--- src/rtl/reg_alu_pipe.sv ---
// Two-stage register file + ALU datapath with operand forwarding and an external load write port.
// Latency: result and flags registered 2 edges after issue (Q_valid pulses for one cycle).
// Backpressure: none; one op accepted per cycle whenever Op_valid is high.
module reg_alu_pipe #(
    parameter int DATA_W  = 16,
    parameter int ADDR_W  = 4,
    parameter int SHAMT_W = $clog2(DATA_W)
) (
    input  logic              Clk,
    input  logic              ResetN,
    input  logic              Op_valid,
    input  logic [2:0]        ALU_s,
    input  logic [ADDR_W-1:0] RF_Ra_addr,
    input  logic [ADDR_W-1:0] RF_Rb_addr,
    input  logic [ADDR_W-1:0] RF_W_addr,
    input  logic              RF_W_en,
    input  logic              Ext_W_en,
    input  logic [ADDR_W-1:0] Ext_W_addr,
    input  logic [DATA_W-1:0] Ext_W_data,
    output logic [DATA_W-1:0] Q,
    output logic              Q_valid,
    output logic [3:0]        Flags
);
    localparam int NUM_REGS = 2**ADDR_W;
    localparam int MSB      = DATA_W - 1;

    logic [DATA_W-1:0] rf [NUM_REGS];

    logic              e_vld;
    logic              e_wen;
    logic [2:0]        e_op;
    logic [ADDR_W-1:0] e_waddr;
    logic [DATA_W-1:0] e_a;
    logic [DATA_W-1:0] e_b;

    logic [DATA_W:0]   sum_ext;
    logic [DATA_W-1:0] alu_res;
    logic              alu_c;
    logic              alu_v;
    logic [3:0]        alu_flags;
    logic [DATA_W-1:0] op_a;
    logic [DATA_W-1:0] op_b;
    logic              wb_en;

    always_comb begin
        sum_ext = '0;
        alu_res = '0;
        alu_c   = 1'b0;
        alu_v   = 1'b0;
        case (e_op)
            3'b000: begin
                sum_ext = {1'b0, e_a} + {1'b0, e_b};
                alu_res = sum_ext[MSB:0];
                alu_c   = sum_ext[DATA_W];
                alu_v   = (e_a[MSB] == e_b[MSB]) && (alu_res[MSB] != e_a[MSB]);
            end
            3'b001: begin
                // Carry of A + ~B + 1: set means no borrow.
                sum_ext = {1'b0, e_a} + {1'b0, ~e_b} + {{DATA_W{1'b0}}, 1'b1};
                alu_res = sum_ext[MSB:0];
                alu_c   = sum_ext[DATA_W];
                alu_v   = (e_a[MSB] != e_b[MSB]) && (alu_res[MSB] != e_a[MSB]);
            end
            3'b010:  alu_res = e_a & e_b;
            3'b011:  alu_res = e_a | e_b;
            3'b100:  alu_res = e_a ^ e_b;
            3'b101:  alu_res = ~e_a;
            3'b110:  alu_res = e_a << e_b[SHAMT_W-1:0];
            default: alu_res = e_a;
        endcase
        alu_flags = {(alu_res == '0), alu_res[MSB], alu_c, alu_v};
    end

    assign wb_en = e_vld && e_wen && (e_waddr != '0);

    // Operand priority: R0, in-flight E result, same-edge external write, array.
    always_comb begin
        op_a = rf[RF_Ra_addr];
        if (RF_Ra_addr == '0)
            op_a = '0;
        else if (wb_en && (e_waddr == RF_Ra_addr))
            op_a = alu_res;
        else if (Ext_W_en && (Ext_W_addr == RF_Ra_addr))
            op_a = Ext_W_data;
    end

    always_comb begin
        op_b = rf[RF_Rb_addr];
        if (RF_Rb_addr == '0)
            op_b = '0;
        else if (wb_en && (e_waddr == RF_Rb_addr))
            op_b = alu_res;
        else if (Ext_W_en && (Ext_W_addr == RF_Rb_addr))
            op_b = Ext_W_data;
    end

    always_ff @(posedge Clk or negedge ResetN) begin
        if (!ResetN) begin
            for (int i = 0; i < NUM_REGS; i++)
                rf[i] <= '0;
            e_vld   <= 1'b0;
            e_wen   <= 1'b0;
            e_op    <= '0;
            e_waddr <= '0;
            e_a     <= '0;
            e_b     <= '0;
            Q       <= '0;
            Q_valid <= 1'b0;
            Flags   <= '0;
        end else begin
            e_vld <= Op_valid;
            if (Op_valid) begin
                e_wen   <= RF_W_en;
                e_op    <= ALU_s;
                e_waddr <= RF_W_addr;
                e_a     <= op_a;
                e_b     <= op_b;
            end

            Q_valid <= e_vld;
            if (e_vld) begin
                Q     <= alu_res;
                Flags <= alu_flags;
            end

            // ALU writeback beats a same-address external write on the same edge.
            if (Ext_W_en && (Ext_W_addr != '0) && !(wb_en && (e_waddr == Ext_W_addr)))
                rf[Ext_W_addr] <= Ext_W_data;
            if (wb_en)
                rf[e_waddr] <= alu_res;
        end
    end
endmodule

--- config.mk ---
export PLATFORM = asap7
export DESIGN_NAME = reg_alu_pipe
export DESIGN_NICKNAME = d
export VERILOG_FILES = /design/src/rtl/reg_alu_pipe.sv
export SDC_FILE = /design/constraint.sdc
export NUM_CORES = 1
export LEC_CHECK = 0
export BUFFER_PORTS_ARGS = -buffer_cell BUFx2_ASAP7_75t_R
export CAP_MARGIN = 25
export CORE_UTILIZATION = 46
export CORNER = WC
export CTS_CLUSTER_SIZE = 28
export DETAILED_ROUTE_END_ITERATION = 8
export PLACE_DENSITY_LB_ADDON = 0.1
export SYNTH_ARGS = -nofsm -noshare
export SYNTH_HDL_FRONTEND = slang
export SYNTH_SLANG_ARGS = --single-unit
--- constraint.sdc ---
# times in ps, capacitances in fF
create_clock -name Clk -period 1260 [get_ports Clk]
set_clock_uncertainty 20 [all_clocks]
set_input_delay 252 -clock Clk [delete_from_list [all_inputs] [get_ports Clk]]
set_output_delay 252 -clock Clk [all_outputs]
set_load 1 [all_outputs]
==> impl_metrics.py, run 1 <==
metrics = {
    "sta": {
        "maxSlewHeadroom": 0.0513,
        "fmax_ghz": 0.931,
        "timing.setup.tns_ps": 0,
        "holdWs_ps": 66.5,
        "worst_pin_slew_ps": 304,
        "rsz0062_at_grt": "no",
        "period_needed_ps": 1074,
        "final_hold_viol_count": 0,
        "setup_violations": 0,
        "period_share": 0.852,
        "setup_slack_ps": 186,
        "slew_violations": 0,
    },
    "place": {
        "io_buffers": 60,
        "gp_congestion": 0.630,
        "dpl.cell_count": 3064,
        "dp_hpwl_um": 7560,
        "preCtsSetupSlack_ps": 222,
    },
    "flow_run": {
        "max_cap_viol_count": 0,
    },
    "floorplan": {
        "start_util": 0.466,
        "dieArea_um2": 875,
        "coreArea_um2": 751,
        "die_h_um": 29.6,
        "pin_count": 61,
        "die_x_um": 29.6,
        "rows": 101,
    },
    "setup_path": {
        "crit_required_ps": 1337,
        "reg2reg_setup_slack_ps": 186,
        "critPathCaptureType": "flop",
        "reg2reg_depth": 16,
        "reg2reg_to": "Flags[3]",
        "worstPathArrival_ps": 1151,
        "criticalPathCategory": "reg -> reg",
        "worstSetupStartpointType": "flop",
        "critPathMaxFanout": 26,
        "timing.rr.start": "e_b[0]",
        "cp-startpoint": "e_b[0]",
        "crit_path_end": "Flags[3]",
    },
    "clock_network": {
        "cts_resized": 0,
        "cts_buffers": 21,
        "cts_root_buffer": "BUFx8",
        "cts_sinks": 301,
        "path_clk_slew_ps": 25,
        "h-tree-depth": 1,
        "cts_hold_buf": 0,
        "cts_tree": "done",
        "clock_latency_ps": 137,
        "cts_buffer_depth": 3,
        "cts_setup_buffers": 0,
    },
    "detailed_routing": {
        "drt-initial-drc-count": 1163,
        "routed_wl_um": 11400,
        "dr.pass1.iters": 5,
        "vias": 29600,
        "wl_m3_um": 5650,
        "avgViaCountPerCell": 9.54,
        "ant_nets": 0,
        "wl_m2_um": 3720,
        "wl_m4_um": 1550,
        "drc": 0,
        "wire_per_inst_um": 3.67,
    },
    "global_routing": {
        "grt_overflow_total": 0,
        "grt_pass1_vias": 25000,
        "grt_pass1_wl_um": 16100,
        "grt_max_degree": 89,
        "gr-usage-all-layers": 0.151,
    },
    "logic_synthesis": {
        "avgSynthCellArea_um2": 0.131,
        "ys_ff_latch": 301,
        "synthArstFlopShare": 1.00,
        "synth.distinct_cells": 48,
        "ys_warn_count": 1,
        "synthFlopType": "DFFASRHQNx1",
        "syn_area_um2": 350,
        "seq_area_frac_synth": 0.326,
        "syn_inst": 2680,
    },
    "power_and_ir_drop": {
        "p_comb_frac": 0.452,
        "power.internal_mw": 0.633,
        "p_clk_frac": 0.178,
        "switching_share": 0.385,
        "p_leak_nw": 3080,
        "p_per_area_mw_per_mm2": 2820,
        "finalPower_mw": 1.03,
        "seqPwrFrac": 0.370,
        "ir_worst_vdd_v": 0.00122,
        "switchingPower_mw": 0.399,
    },
    "finish": {
        "fin_nets": 2878,
        "diodes": 0,
        "layout_common_cells": "DFFASRHQNx1, TIEHIx1, NOR2x1",
        "drive_gt1_frac": 0.250,
        "area_delta_synth_final_pct": 4.69,
        "layout.cells.non_filler": 3101,
    },
    "hold_path": {
        "hold_class": "reg -> reg",
        "min_delay_path_depth": 1,
    },
    "status": {
        "status": "finished, final reports clean",
    },
}
## registers in the layout, summed over array words and instances, names as in the netlist
signal,count
Q,15
e_b,16
rf,240
e_waddr,4
e_op,3
Flags,4
e_wen,1
Q_valid,1
e_vld,1
e_a,16
## synthesized netlist by cell type (all sizes together), types with 2 or more instances
master / n / area share
DFFASRHQN: 301 / 0.33
NOR2: 290 / 0.073
AO221: 274 / 0.11
BUF: 272 / 0.059
OA211: 269 / 0.090
NAND2: 224 / 0.056
AO21: 197 / 0.049
INV: 194 / 0.024
AND2: 129 / 0.032
OR3: 109 / 0.027
OAI21: 71 / 0.024
OA21: 64 / 0.019
AND3: 58 / 0.014
AO22: 46 / 0.017
XOR2: 32 / 0.015
MAJ: 18 / 0.0067
OR2: 17 / 0.0045
AOI21: 14 / 0.0047
AO32: 10 / 0.0033
XNOR2: 10 / 0.0046
AND4: 7 / 0.0020
AOI211: 7 / 0.0035
AOI22: 7 / 0.0029
NOR3: 7 / 0.0032
OR4: 7 / 0.0020
AO222: 6 / 0.0030
AND5: 5 / 0.0017
AO211: 5 / 0.0033
AO31: 4 / 0.0027
FA: 4 / 0.0023
OAI22: 4 / 0.0017
OR5: 4 / 0.0013
AOI221: 3 / 0.0017
OA22: 3 / 0.0012
NAND3: 2 / 0.00092
OA222: 2 / 0.0010
OA31: 2 / 0.0012
## layer usage
| metal | global-route usage | part of all wire |
|---|---|---|
| M2 | 0.342 | 0.33 |
| M3 | 0.317 | 0.50 |
| M4 | 0.0373 | 0.14 |
| M5 | 0.0390 | 0.042 |
| M6 | 0 | 0 |
| M7 | 0 | 0 |
## critical path: stages (launching register included)
cell	delay (ps)
DFFASRHQNx1	81
BUFx2	85
INVx1	121
AOI22x1	60
OAI21x1	38
OA33x2	74
AND2x2	45
OA211x2	55
NOR3x1	36
FAx1	66
AO221x1	55
OAI22x1	21
AOI211x1	35
AND5x1	67
AND5x1	71
AND5x1	67
AO31x2	33
## stage by stage
step                cell area, µm²  utilization
floorplan                      363            -
global placement               358        0.477
detailed placement             358        0.477
CTS                            366        0.488
global route                   366        0.488
finish                         366        0.488
## kinds of logic (layout without fill, tap and decap cells)
logic type,after synthesis,count (layout),synth area share
AOI/OAI and AO/OA,989,989,0.343
and+or+nand+nor,859,859,0.218
buffers and inverters,466,334,0.0838
DFF,301,301,0.326
xor gates and xnor gates,42,42,0.0193
adders and majority gates,22,22,0.00908
other,1,301,0.000125
## layout make-up
cell class / instances / area [µm²]
inverters: 194 / 8.60
clock buffers: 27 / 7.10
repair buffers: 103 / 8.40
fillers: 3950 / 385
flip-flops and latches: 301 / 114
tie cells: 301 / 13.2
multi-input cells: 1912 / 207
well taps: 253 / 7.38
clock inverters: 10 / 1.12
## power by group through the flow
stage / clock network (mW) / logic [mW] / registers [mW]
after floorplan: 0 / 0.409 / 0.365
after global placement: 0 / 0.456 / 0.385
after detailed placement: 0 / 0.459 / 0.384
after CTS: 0.185 / 0.461 / 0.382
after global routing: 0.193 / 0.484 / 0.388
final: 0.184 / 0.467 / 0.383
## how the worst min path moves through the flow
stage               startpoint  endpoint  slack (ps)
floorplan                 Q[0]      Q[0]          60
global placement          Q[0]      Q[0]          65
detailed placement        Q[0]      Q[0]          68
CTS                       Q[0]      Q[0]          68
global route              Q[0]      Q[0]          71
finish                    Q[0]      Q[0]          66
Note: power is estimated with default switching activity, not from simulation.
==> run 2, diff against run 1 <==
--- a/config.mk
+++ b/config.mk
@@ -12,6 +12,7 @@
 export CTS_CLUSTER_SIZE = 28
 export DETAILED_ROUTE_END_ITERATION = 8
 export PLACE_DENSITY_LB_ADDON = 0.1
+export SETUP_SLACK_MARGIN = 50.0
 export SYNTH_ARGS = -nofsm -noshare
 export SYNTH_HDL_FRONTEND = slang
 export SYNTH_SLANG_ARGS = --single-unit
==> constraint.sdc (replaced) <==
# times in ps, capacitances in fF
create_clock -name Clk -period 1010 [get_ports Clk]
set_clock_uncertainty 20 [all_clocks]
set_input_delay 202 -clock Clk [delete_from_list [all_inputs] [get_ports Clk]]
set_output_delay 202 -clock Clk [all_outputs]
set_load 1 [all_outputs]
==> run 2 against run 1 <==
Net effect:
- final area increased by 0.72%
- global-route usage down 0.33 points
- sequential share of layout area fell by 0.22 points
- clock power rose by 26%
- sequential cell count stayed put
- critical path type unchanged
- critical path depth is 1 lower
- worst setup slack worse by 110 ps
- via count decreased by 0.27%
- largest cell class unchanged
- fmax rose by 15%
==> impl_metrics.py, run 2 (synthesis results as in run 1) <==
metrics = {
    "floorplan": {
        "dieArea_um2": 875,
        "rows": 101,
        "die_h_um": 29.6,
        "die_x_um": 29.6,
        "start_util": 0.466,
        "coreArea_um2": 751,
        "pin_count": 61,
    },
    "sta": {
        "setup_violations": 0,
        "period_share": 0.926,
        "final_hold_viol_count": 0,
        "period_needed_ps": 935,
        "timing.setup.tns_ps": 0,
        "slew_violations": 0,
        "fmax_ghz": 1.07,
        "maxSlewHeadroom": 0.110,
        "worst_pin_slew_ps": 285,
        "rsz0062_at_grt": "no",
    },
    "finish": {
        "fillers": 3917,
        "fin_util": 0.491,
        "regMostFlops": "rf",
        "largest_reg_flops": 240,
        "fin_nets": 2909,
        "reg_top3": "rf: 240 flops, e_a: 16 flops, e_b: 16 flops",
        "diodes": 0,
        "drive_gt1_frac": 0.258,
        "area_delta_synth_final_pct": 5.44,
        "layout_common_cells": "DFFASRHQNx1, TIEHIx1, NOR2x1",
    },
    "status": {
        "status": "finished, final reports clean",
    },
    "global_routing": {
        "grt_pass1_vias": 25000,
        "top_usage_layer": "M2",
        "gr-usage-all-layers": 0.148,
        "grt_use_m4": 0.0351,
        "grt_pass1_wl_um": 15900,
        "gr-usage-m3": 0.311,
        "groute.layer.m2.usage": 0.341,
        "grt_overflow_total": 0,
        "grt_max_degree": 66,
    },
    "detailed_routing": {
        "drt-initial-drc-count": 1233,
        "drc": 0,
        "wl_m2_um": 3730,
        "wl_m3_um": 5520,
        "wl_m4_um": 1460,
        "wire_per_inst_um": 3.54,
        "avgViaCountPerCell": 9.42,
        "routed_wl_um": 11100,
        "vias": 29500,
        "ant_nets": 0,
        "dr.pass1.iters": 4,
    },
    "clock_network": {
        "cts_hold_buf": 0,
        "cts_root_buffer": "BUFx8",
        "path_clk_slew_ps": 24,
        "h-tree-depth": 1,
        "cts_tree": "done",
        "cts_buffer_depth": 3,
        "clock_latency_ps": 133,
        "cts_sinks": 301,
        "cts_buffers": 21,
    },
    "setup_path": {
        "reg2reg_setup_slack_ps": 75,
        "crit_family": "compound AO/OA/AOI/OAI gates",
        "cpMostUsedCell": "AND5x1",
        "path_cells": "BUFx2 > AOI22x1 > OAI21x1 > OA33x2 > AND2x2 > OA211x2 > NOR3x1 > FAx1 > AO221x1 > OAI22x1 > AOI211x1 > AND5x1 > AND5x1 > AND5x1 > AO31x2",
        "slowest_delay_ps": 111,
        "cp-startpoint": "e_a[1]",
        "crit_required_ps": 1088,
        "reg2reg_to": "Flags[3]",
        "critPathCaptureType": "flop",
        "criticalPathCategory": "reg -> reg",
        "timing.rr.start": "e_a[1]",
        "worst-path-buf-inv": 1,
        "reg2reg_depth": 15,
        "crit_cells": 15,
        "crit_path_end": "Flags[3]",
        "cp_slowest_cell": "DFFASRHQNx1",
        "worstPathArrival_ps": 1012,
        "worstSetupStartpointType": "flop",
        "critPathMaxFanout": 9,
    },
    "hold_path": {
        "hold_class": "in -> async",
    },
    "place": {
        "dp_hpwl_um": 7750,
        "io_buffers": 60,
        "gp_congestion": 0.656,
    },
    "flow_run": {
        "max_cap_viol_count": 0,
    },
    "power_and_ir_drop": {
        "ir_worst_vdd_v": 0.00144,
        "p_per_area_mw_per_mm2": 3510,
        "p_leak_nw": 3120,
    },
}
[run 2: cell count changes in the layout (fill, tap and decap cells not counted), sizes merged]
cell / before / now
BUF: 130 / 159
INV: 203 / 205
[run 2: timing repair]
| item | in CTS | in global routing |
|---|---|---|
| gates resized for setup | 0 | 0 |
| endpoints found under the setup margin | 0 | 1 |
| setup buffers | 0 | 4 |
[run 2: report_power, final]
| group | internal, mW | switching [mW] |
|---|---|---|
| clock network | 0.118 | 0.114 |
| registers | 0.377 | 0.0935 |
| logic | 0.295 | 0.296 |
| total | 0.791 | 0.503 |
[run 2: worst min path at each step]
stage / slack [ps] / from / end / cells after the start
floorplan: 60 / Q[0] / Q[0] / 1
global placement: 65 / Q[0] / Q[0] / 1
detailed placement: 69 / Q[0] / Q[0] / 1
CTS: 65 / ResetN / rf[135] / 1
global route: 61 / ResetN / rf[25] / 1
finish: 64 / ResetN / rf[9] / 1
[run 2: final cells by class]
| type | count | area [µm²] | area share |
|---|---|---|---|
| multi-input combinational | 1912 | 207 | 0.560 |
| sequential | 301 | 114 | 0.309 |
| tie | 301 | 13.2 | 0.0357 |
| timing repair buffer | 134 | 10.9 | 0.0295 |
| inverter | 194 | 8.60 | 0.0233 |
| tap | 253 | 7.38 | 0.0200 |
| clock buffer | 25 | 6.82 | 0.0185 |
| clock inverter | 12 | 1.56 | 0.00423 |
[run 2: through the flow]
stage	instances	worst slack (ps)	hold WS [ps]	power, mW	cell area, µm²
3_5_place_dp	3091	71.4	68.6	1.05	360
2_1_floorplan	2980	131	59.6	0.965	363
5_1_grt	3132	66.9	60.5	1.34	369
3_3_place_gp	3091	82.0	65.4	1.05	360
6_report	3132	75.2	64.3	1.30	369
4_1_cts	3128	62.2	65.0	1.29	369
[run 2: layer usage]
metal / vias up / part of all wire
M1: 9831 / -
M2: 16700 / 0.34
M3: 2757 / 0.50
M4: 251 / 0.13
M5: 2 / 0.033
M6: 0 / 0
M7: - / 0
==> run 3, diff against run 2 <==
--- a/config.mk
+++ b/config.mk
@@ -9,6 +9,7 @@
 export CAP_MARGIN = 25
 export CORE_UTILIZATION = 46
 export CORNER = WC
+export CTS_CLUSTER_DIAMETER = 5
 export CTS_CLUSTER_SIZE = 28
 export DETAILED_ROUTE_END_ITERATION = 8
 export PLACE_DENSITY_LB_ADDON = 0.1
==> constraint.sdc (replaced) <==
# times in ps, capacitances in fF
create_clock -name Clk -period 930 [get_ports Clk]
set_clock_uncertainty 20 [all_clocks]
set_input_delay 186 -clock Clk [delete_from_list [all_inputs] [get_ports Clk]]
set_output_delay 186 -clock Clk [all_outputs]
set_load 1 [all_outputs]
==> run 3 against run 2 <==
Net effect:
- non-clock buffer count is 56 higher
- critical endpoint unchanged
- critical path depth stayed put
- final cell count up 4.4%
- register-to-register slack worse by 16 ps
- largest power group unchanged
- worst setup slack got worse by 16 ps
==> impl_metrics.py, run 3 (synthesis results as in run 1) <==
metrics = {
    "status": {
        "status": "finished, final reports clean",
    },
    "floorplan": {
        "die_x_um": 29.6,
        "pin_count": 61,
        "dieArea_um2": 875,
        "coreArea_um2": 751,
        "rows": 101,
        "die_h_um": 29.6,
        "start_util": 0.466,
    },
    "clock_network": {
        "cts_buffer_depth": 3,
        "clock_latency_ps": 142,
        "cts_hold_buf": 0,
        "cts_buffers": 66,
        "cts_sinks": 301,
        "cts_root_buffer": "BUFx8",
        "cts_tree": "done",
        "path_clk_slew_ps": 15,
        "h-tree-depth": 3,
    },
    "global_routing": {
        "grt_use_m4": 0.0378,
        "grt_max_degree": 78,
        "top_usage_layer": "M2",
        "grt_overflow_total": 0,
        "gr-usage-all-layers": 0.155,
        "gr-usage-m3": 0.326,
        "grt_pass1_wl_um": 16400,
        "grt_pass1_vias": 26000,
        "groute.layer.m2.usage": 0.347,
    },
    "setup_path": {
        "crit_required_ps": 1010,
        "worstPathArrival_ps": 951,
        "crit_family": "compound AO/OA/AOI/OAI gates",
        "worstSetupStartpointType": "flop",
        "slowest_delay_ps": 106,
        "criticalPathCategory": "reg -> reg",
        "critPathCaptureType": "flop",
        "path_cells": "BUFx3 > OA222x2 > OR5x1 > AO21x2 > AO21x2 > AO31x2 > OAI21x1 > FAx1 > OA21x2 > OAI22x1 > AOI211x1 > AND5x1 > AND5x2 > AND5x1 > AO31x2",
        "worst-path-buf-inv": 1,
        "cp_slowest_cell": "DFFASRHQNx1",
        "critPathMaxFanout": 4,
    },
    "sta": {
        "slew_violations": 0,
        "timing.setup.tns_ps": 0,
        "maxSlewHeadroom": 0.0838,
        "setup_violations": 0,
        "period_share": 0.936,
        "rsz0062_at_grt": "yes",
        "final_hold_viol_count": 0,
        "fmax_ghz": 1.15,
        "holdWs_ps": 39.4,
        "period_needed_ps": 870,
        "setup_slack_ps": 59.6,
        "worst_pin_slew_ps": 293,
    },
    "detailed_routing": {
        "avgViaCountPerCell": 9.34,
        "drc": 0,
        "drt-initial-drc-count": 1172,
        "routed_wl_um": 11600,
        "dr.pass1.iters": 4,
        "ant_nets": 0,
        "vias": 30500,
        "wire_per_inst_um": 3.54,
    },
    "finish": {
        "postLayoutCellArea_um2": 394,
        "regMostFlops": "rf",
        "largest_reg_flops": 240,
        "multiInputGateArea_um2": 207,
        "diodes": 0,
        "fin_nets": 3010,
        "regArea_um2": 114,
        "reg_top3": "rf: 240 flops, e_a: 16 flops, e_b: 16 flops",
        "layout.cells.non_filler": 3270,
        "fillers": 3881,
        "layout_common_cells": "DFFASRHQNx1, TIEHIx1, NOR2x1",
        "fin_util": 0.525,
        "area_delta_synth_final_pct": 12.6,
        "drive_gt1_frac": 0.293,
    },
    "flow_run": {
        "max_cap_viol_count": 0,
    },
    "place": {
        "dpl-instance-area_um2": 362,
        "io_buffers": 60,
        "gp_congestion": 0.658,
        "dpl.cell_count": 3117,
        "preCtsSetupSlack_ps": 11.7,
        "dp_hpwl_um": 7790,
    },
    "power_and_ir_drop": {
        "p_clk_frac": 0.348,
        "ir_worst_vdd_v": 0.00153,
        "seqPwrFrac": 0.283,
        "p_comb_frac": 0.369,
        "switching_share": 0.352,
        "power.internal_mw": 1.17,
        "p_per_area_mw_per_mm2": 4580,
        "p_leak_nw": 3580,
        "switchingPower_mw": 0.635,
        "finalPower_mw": 1.80,
    },
    "hold_path": {
        "hold_class": "in -> async",
    },
}
run 3: final cells by class:
class / count / share of cell area
flip-flops and latches: 301 / 0.290
clock buffers: 82 / 0.0579
tie cells: 301 / 0.0334
multi-input cells: 1912 / 0.525
inverters: 194 / 0.0218
repair buffers: 190 / 0.0388
clock inverters: 37 / 0.0143
well taps: 253 / 0.0187
run 3: path summary, 6_finish.rpt:
check	from	endpoint	slack, ps	cells after the start
worst max-delay path	e_a[2]	Flags[3]	60	15
worst min-delay path	ResetN	rf[11]	39	1
worst max register to register	e_a[2]	Flags[3]	60	15
worst min register to register	Q[0]	Q[0]	66	1
max in group asynchronous	ResetN	rf[70]	649	2
min in group Clk	Op_valid	e_vld	53	1
run 3: metal layers:
layer	share of wire	wire [µm]	vias to the layer above
M1	-	-	10100
M2	0.33	3800	17200
M3	0.50	5790	2853
M4	0.13	1520	361
M5	0.039	454	2
M6	0.00078	9	0
M7	0	0	-
run 3: timing repair:
action | CTS | global route
gates cloned | 0 | 0
pin swaps | 5 | 14
setup buffers | 19 | 15
resized for setup | 4 | 7
setup endpoints to repair | 1 | 60
run 3: power groups by stage:
stage	Clock (mW)	Combinational (mW)	Sequential, mW
finish	0.628	0.665	0.511
global route	0.646	0.689	0.517
CTS	0.629	0.647	0.509
detailed placement	0	0.639	0.511
global placement	0	0.634	0.511
floorplan	0	0.553	0.495
